## config.mk

```make
export PLATFORM = asap7
export DESIGN_NAME = muldiv_unit
export DESIGN_NICKNAME = d
export VERILOG_FILES = /design/src/rtl/muldiv_unit.sv
export SDC_FILE = /design/constraint.sdc
export NUM_CORES = 2
export LEC_CHECK = 0
export ABC_AREA = 1
export BUFFER_PORTS_ARGS = -buffer_cell BUFx2_ASAP7_75t_R
export CORE_MARGIN = 1
export CORE_UTILIZATION = 30
export CORNER = BC
export CTS_CLUSTER_SIZE = 40
export DETAILED_ROUTE_END_ITERATION = 10
export SKIP_LAST_GASP = 1
export SYNTH_ARGS = -nofsm -noshare
export SYNTH_HDL_FRONTEND = slang
export SYNTH_SLANG_ARGS = --single-unit
export TNS_END_PERCENT = 100
```

## constraint.sdc

```tcl
# times in ps, capacitances in fF
create_clock -name clk -period 1190 [get_ports clk]
set_input_delay 357 -clock clk [delete_from_list [all_inputs] [get_ports clk]]
set_output_delay 357 -clock clk [all_outputs]
set_load 2 [all_outputs]
```

## src/rtl/muldiv_unit.sv

```systemverilog
// muldiv_unit: iterative radix-2 multiply/divide unit implementing RISC-V M
// (and the *W variants when XLEN=64) beside the ALU in the execute stage.
//
// Ports:
//   clk, rst            clock (rising edge), asynchronous active-high reset
//   flush               kill any in-flight operation (branch/jump redirect)
//   in_valid/in_ready   request handshake; in_ready is high only in IDLE
//   in_funct3, in_is_w  operation select (RISC-V funct3, OP-32 flag)
//   in_rs1, in_rs2      operands (dividend/multiplicand, divisor/multiplier)
//   in_rd               destination tag carried through to out_rd
//   out_valid/out_ready result handshake; result and tag held until taken
//   out_result, out_rd  result and its destination tag
//   busy                high while an operation is in CALC or DONE
//
// Timing: the accept edge moves IDLE->CALC (or straight to DONE for the
// divide-by-zero / signed-overflow fast paths). CALC performs one iteration
// per edge and moves to DONE on the edge of its ITER-th iteration, so
// out_valid is seen ITER+1 edges after the request is presented, counting
// the accept edge as the first.
module muldiv_unit #(
  parameter int unsigned XLEN     = 64,
  parameter int unsigned W_OPS_EN = 1,
  parameter int unsigned TAG_W    = 5
) (
  input  logic             clk,
  input  logic             rst,
  input  logic             flush,
  input  logic             in_valid,
  output logic             in_ready,
  input  logic [2:0]       in_funct3,
  input  logic             in_is_w,
  input  logic [XLEN-1:0]  in_rs1,
  input  logic [XLEN-1:0]  in_rs2,
  input  logic [TAG_W-1:0] in_rd,
  output logic             out_valid,
  input  logic             out_ready,
  output logic [XLEN-1:0]  out_result,
  output logic [TAG_W-1:0] out_rd,
  output logic             busy
);

  localparam int unsigned CntW = $clog2(XLEN + 1);
  localparam bit          WEn  = (W_OPS_EN != 0) && (XLEN == 64);

  typedef enum logic [1:0] {StIdle, StCalc, StDone} state_e;

  function automatic logic [XLEN-1:0] sext32(input logic [XLEN-1:0] x);
    logic [XLEN-1:0] y;
    y = x;
    for (int i = 32; i < XLEN; i++) y[i] = x[31];
    return y;
  endfunction

  function automatic logic [XLEN-1:0] zext32(input logic [XLEN-1:0] x);
    logic [XLEN-1:0] y;
    y = '0;
    y[31:0] = x[31:0];
    return y;
  endfunction

  state_e            state_q, state_d;
  logic [CntW-1:0]   cnt_q, cnt_d;
  logic [2:0]        funct3_q, funct3_d;
  logic              w_q, w_d;
  logic              sa_q, sa_d;     // rs1 was negative (signed interpretation)
  logic              sb_q, sb_d;     // rs2 was negative (signed interpretation)
  logic [2*XLEN-1:0] a_q, a_d;       // mul: shifting multiplicand; div: divisor
  logic [XLEN-1:0]   b_q, b_d;       // mul: shifting multiplier; div: dividend/quotient
  logic [2*XLEN-1:0] acc_q, acc_d;   // mul: product; div: partial remainder
  logic [XLEN-1:0]   result_q, result_d;
  logic [TAG_W-1:0]  rd_q, rd_d;

  // Accept-time decode
  logic              w_eff, sgn_a, sgn_b, neg_a, neg_b, div_zero, div_ovf;
  logic [XLEN-1:0]   ext_a, ext_b, mag_a, mag_b, min_neg, fast_res;
  // Iteration datapath
  logic [XLEN:0]     rem_sh;
  logic              rem_ge;
  logic [XLEN-1:0]   rem_nx, b_nx, quo, rem, res;
  logic [2*XLEN-1:0] acc_nx, a_nx, prod;
  logic [CntW-1:0]   iter_last;

  always_comb begin
    w_eff = WEn && in_is_w && ((in_funct3 == 3'b000) || in_funct3[2]);
    // MUL low bits are sign-agnostic, so it goes down the signed path.
    sgn_a = (in_funct3 != 3'b011) && (in_funct3 != 3'b101) && (in_funct3 != 3'b111);
    sgn_b = (in_funct3 == 3'b000) || (in_funct3 == 3'b001) ||
            (in_funct3 == 3'b100) || (in_funct3 == 3'b110);
    ext_a = in_rs1;
    ext_b = in_rs2;
    if (w_eff) begin
      ext_a = sgn_a ? sext32(in_rs1) : zext32(in_rs1);
      ext_b = sgn_b ? sext32(in_rs2) : zext32(in_rs2);
    end
    neg_a = sgn_a && ext_a[XLEN-1];
    neg_b = sgn_b && ext_b[XLEN-1];
    mag_a = neg_a ? -ext_a : ext_a;
    mag_b = neg_b ? -ext_b : ext_b;

    min_neg  = w_eff ? ({XLEN{1'b1}} << 31) : (XLEN'(1) << (XLEN - 1));
    div_zero = in_funct3[2] && (ext_b == '0);
    div_ovf  = in_funct3[2] && !in_funct3[0] && (ext_a == min_neg) && (ext_b == '1);
    if (div_zero) fast_res = in_funct3[1] ? ext_a : '1;
    else          fast_res = in_funct3[1] ? '0 : ext_a;
    if (w_eff) fast_res = sext32(fast_res);
  end

  always_comb begin
    iter_last = w_q ? CntW'(31) : CntW'(XLEN - 1);

    // Restoring division step: shift in next dividend bit, subtract if it fits.
    rem_sh = {acc_q[XLEN-1:0], b_q[XLEN-1]};
    rem_ge = rem_sh >= {1'b0, a_q[XLEN-1:0]};
    rem_nx = rem_ge ? XLEN'(rem_sh - {1'b0, a_q[XLEN-1:0]}) : rem_sh[XLEN-1:0];

    if (funct3_q[2]) begin
      acc_nx = {{XLEN{1'b0}}, rem_nx};
      a_nx   = a_q;
      b_nx   = {b_q[XLEN-2:0], rem_ge};
    end else begin
      acc_nx = b_q[0] ? acc_q + a_q : acc_q;
      a_nx   = a_q << 1;
      b_nx   = b_q >> 1;
    end

    prod = (sa_q ^ sb_q) ? -acc_nx : acc_nx;
    quo  = (sa_q ^ sb_q) ? -b_nx : b_nx;
    rem  = sa_q ? -acc_nx[XLEN-1:0] : acc_nx[XLEN-1:0];
    unique case (funct3_q)
      3'b000:                 res = prod[XLEN-1:0];
      3'b001, 3'b010, 3'b011: res = prod[2*XLEN-1:XLEN];
      3'b100, 3'b101:         res = quo;
      default:                res = rem;
    endcase
    if (w_q) res = sext32(res);
  end

  always_comb begin
    state_d  = state_q;
    cnt_d    = cnt_q;
    funct3_d = funct3_q;
    w_d      = w_q;
    sa_d     = sa_q;
    sb_d     = sb_q;
    a_d      = a_q;
    b_d      = b_q;
    acc_d    = acc_q;
    result_d = result_q;
    rd_d     = rd_q;

    unique case (state_q)
      StIdle: begin
        if (in_valid && !flush) begin
          funct3_d = in_funct3;
          w_d      = w_eff;
          sa_d     = neg_a;
          sb_d     = neg_b;
          rd_d     = in_rd;
          cnt_d    = '0;
          acc_d    = '0;
          if (in_funct3[2]) begin
            a_d = {{XLEN{1'b0}}, mag_b};
            // W divides run 32 steps, so park the 32-bit dividend at the top.
            b_d = w_eff ? (mag_a << (XLEN - 32)) : mag_a;
          end else begin
            a_d = {{XLEN{1'b0}}, mag_a};
            b_d = mag_b;
          end
          if (div_zero || div_ovf) begin
            result_d = fast_res;
            state_d  = StDone;
          end else begin
            state_d = StCalc;
          end
        end
      end
      StCalc: begin
        acc_d = acc_nx;
        a_d   = a_nx;
        b_d   = b_nx;
        if (cnt_q == iter_last) begin
          cnt_d    = '0;
          result_d = res;
          state_d  = StDone;
        end else begin
          cnt_d = cnt_q + 1'b1;
        end
      end
      StDone: begin
        if (out_ready) state_d = StIdle;
      end
      default: state_d = StIdle;
    endcase

    if (flush) begin
      state_d  = StIdle;
      cnt_d    = '0;
      result_d = result_q;
    end
  end

  always_ff @(posedge clk or posedge rst) begin
    if (rst) begin
      state_q  <= StIdle;
      cnt_q    <= '0;
      funct3_q <= '0;
      w_q      <= 1'b0;
      sa_q     <= 1'b0;
      sb_q     <= 1'b0;
      a_q      <= '0;
      b_q      <= '0;
      acc_q    <= '0;
      result_q <= '0;
      rd_q     <= '0;
    end else begin
      state_q  <= state_d;
      cnt_q    <= cnt_d;
      funct3_q <= funct3_d;
      w_q      <= w_d;
      sa_q     <= sa_d;
      sb_q     <= sb_d;
      a_q      <= a_d;
      b_q      <= b_d;
      acc_q    <= acc_d;
      result_q <= result_d;
      rd_q     <= rd_d;
    end
  end

  assign in_ready   = (state_q == StIdle);
  assign out_valid  = (state_q == StDone);
  assign busy       = (state_q != StIdle);
  assign out_result = result_q;
  assign out_rd     = rd_q;

endmodule

```

==> run summary <==
Clock Path Buffers = 3
Post-DP HPWL = 33840 um
Avg Inst Size Synth = 0.1074 um^2
Max IR drop VDD = 3.340 mV
setup violators final = 0
Antenna Nets Post-Route = 0
DRT iter0 DRCs = 1871
Netlist Area Pre-Place = 1048 um^2
Synth cell types = 48
H-tree depth = 1
post-synthesis cell count = 9761
reg2reg start = a_q[60]
status = complete, but fails checks
Worst setup SP type = primary input
Num CTS Buffers = 26
Placed Instance Area = 1065 um^2
vias in the first global route = 74530
Max transition margin = -14.94%
critical path class = in2reg
row count = 218
Reg clk slew, reported paths = 18 ps
Slew Viols, Final = 40
hold buffer count at cts = 0
Yosys reg bits = 404
routed length on M2 = 14070 um
worst skew pair latency = 91 ps
Synth Flop Type = DFFASRHQNx1
combinational share of power = 82.9%
register area share after synthesis = 14.61%
Fin Clk Skew = 21.69 ps
DR WL/cell = 3.759 um
routed wire length = 40000 um
Residual DRC = 0
port bufs = 213
CTS Sinks = 404
P per Cell Area = 9041 nW/um^2
Synth-to-Final Area Change = 3.121%
YS warnings = 1
CTS tree = done
final setup TNS = 0 ps
Worst Setup End Kind = flip-flop
CTS Root Buffer Type = BUFx16f
WL M4 = 6231 um
share of cells above drive strength 1 = 17.48%
DR vias = 91030
first-pass GRT wire length = 53810 um
I/O pin count = 214
maximum fanout along the worst path = 61
Clk network pwr share = 5.8%
actual slew at the worst max-slew pin = 367.8 ps
Core Util, Final = 31.08%
Routed M3 length = 17890 um
Max Clock Freq = 1.082 GHz
post-route minimum period = 924.5 ps
largest net degree at the start of global routing = 110
internal power = 0.003956 W
CP startpoint = in_funct3[1]
share of the synthesized area in the top cell type = 14.61%
commonest cells in the netlist = INVx1 (1401), NAND2x1 (1324), NOR2x1 (1286)
Static Leak = 620.7 nW
nets = 10110
Core ar. = 3477 um^2
worst min path class = reg2reg
leading post-synthesis cells by cell area = DFFASRHQNx1 (15%), AOI21x1 (11%), NAND2x1 (11%), OAI21x1 (11%), NOR2x1 (11%)
Yosys top cell by area = DFFASRHQNx1
initial core utilization = 30.14%
CP peak stage delay = 69 ps
GRT Residual Overflow = 0
RD Place Congestion = 0.6965
mean number of vias per cell = 8.555
slowest CP cell = INVx1
Final period util = 77.69%
Worst Hold Launch = b_q[46]
postcts setup bufs = 0
Final Instance Area = 1081 um^2
Net Sw Frac = 59.51%
RSZ-0062 raised after global routing = no
failing checks = slew limit
# resized after CTS = 0
GRT Resource Usage Total = 12.24%
worst path required time = 1257 ps
die height = 61.10 um
Max Cap Viol = 0
Initial DRT Pass Iterations = 4
Arr. time, crit path = 992 ps
die footprint = 3734 um^2
net switching power = 0.005814 W
critical-path cell list = BUFx2 -> INVx1 -> BUFx3 -> AO21x1 -> NAND2x2 -> INVx2 -> BUFx3 -> AO21x1 -> AND5x1 -> AND4x1 -> AND5x1 -> NAND3x1 -> OAI21x1 -> INVx1 -> NAND2x1 -> NAND2x2 -> INVx1 -> OAI21x1 -> OAI21x1
Ant. Diodes = 0
die width = 61.10 um
ys async rst share = 100.0%
most frequent cell after synthesis = INVx1
Sequential Power Share = 11.3%
Fin. Hold Viols = 0
-- cells by family after synthesis --
family | count (synthesis) | share of synthesized area [%]
AO/OA/AOI/OAI | 3321 | 35.37
buffers and inverters | 1924 | 9.998
XOR/XNOR | 563 | 8.620
adder cells (fa/ha/maj) | 43 | 0.5523
flip-flops | 404 | 14.61
AND/OR/NAND/NOR | 3505 | 30.84
other | 1 | 0.004174
-- final timing paths --
check	slack (ps)	end	depth (start not counted)
max	266	out_result[50]	19
min in group asynchronous	290	b_q[12]	2
min	40	b_q[46]	1
max reg2reg	347	out_result[61]	27
min reg2reg	40	b_q[46]	1
max in group asynchronous	642	out_result[18]	4
-- power groups by stage --
| stage | clock [W] | combinational [W] | sequential [W] |
|---|---|---|---|
| global route | 0.000588 | 0.00828 | 0.00111 |
| finish | 0.000571 | 0.00810 | 0.00110 |
| CTS | 0.000573 | 0.00790 | 0.00109 |
| detailed placement | 0 | 0.00788 | 0.00110 |
| floorplan | 0 | 0.00695 | 0.000799 |
| global placement | 0 | 0.00787 | 0.00109 |
-- placed cells by master (no fill, tap or decap), drive strengths merged, types with 9 or more instances in the layout --
cell type / synthesis / layout
INV: 1423 / 1428
NAND2: 1361 / 1361
NOR2: 1316 / 1316
AOI21: 997 / 997
OAI21: 969 / 969
AO21: 675 / 675
XOR2: 406 / 406
DFFASRHQN: 404 / 404
TIEHI: 1 / 404
AND2: 337 / 337
BUF: 501 / 312
OA21: 278 / 278
AND3: 184 / 184
XNOR2: 157 / 157
AO32: 127 / 127
NAND3: 104 / 104
OAI22: 90 / 90
AO22: 74 / 74
OR2: 62 / 62
AND4: 43 / 43
AO221: 42 / 42
MAJ: 41 / 41
NOR3: 41 / 41
OA211: 32 / 32
OR4: 24 / 24
AND5: 20 / 20
AOI211: 16 / 16
AOI221: 10 / 10
OR3: 9 / 9
-- registers in the layout, indices dropped and copies added (netlist names) --
name	flops
a_q	128
acc_q	128
b_q	64
out_result	64
cnt_q	7
out_rd	5
funct3_q	3
state_q	2
sa_q	1
sb_q	1
w_q	1
-- metrics by stage --
stage               instances  setup WS (ps)  hold WS [ps]  power [W]
floorplan               10160          57.55         37.80   0.007748
global placement        10590          201.3         39.20   0.008962
detailed placement      10590          199.5         39.53   0.008976
CTS                     10640          299.4         39.85   0.009559
global route            10640          244.2         40.85   0.009975
finish                  10640          265.5         39.90   0.009770
-- metal layers --
metal | share of wire [%] | vias up | GRT usage (%)
M7 | 0.035 | - | 0.04102
M2 | 35 | 51050 | 28.29
M3 | 45 | 7398 | 23.12
M6 | 0.23 | 2 | 0.08958
M1 | - | 31860 | -
M5 | 4.3 | 32 | 3.122
M4 | 16 | 696 | 5.447
-- critical path: cells and delay by family --
kind | cells | cell delay, ps
buffers and inverters | 7 | 255
and+or+nand+nor | 7 | 219
AOI/OAI and AO/OA | 5 | 99
-- layout make-up --
type	count	area [um^2]
Fill cell	17330	2397
Multi-Input combinational cell	7432	790.3
Sequential cell	404	153.1
Inverter	1423	62.85
Timing Repair Buffer	273	22.31
Tap cell	656	19.13
Tie cell	404	17.67
Clock buffer	39	13.22
Clock inverter	9	2.041
Note: power is estimated with default switching activity, not from simulation.
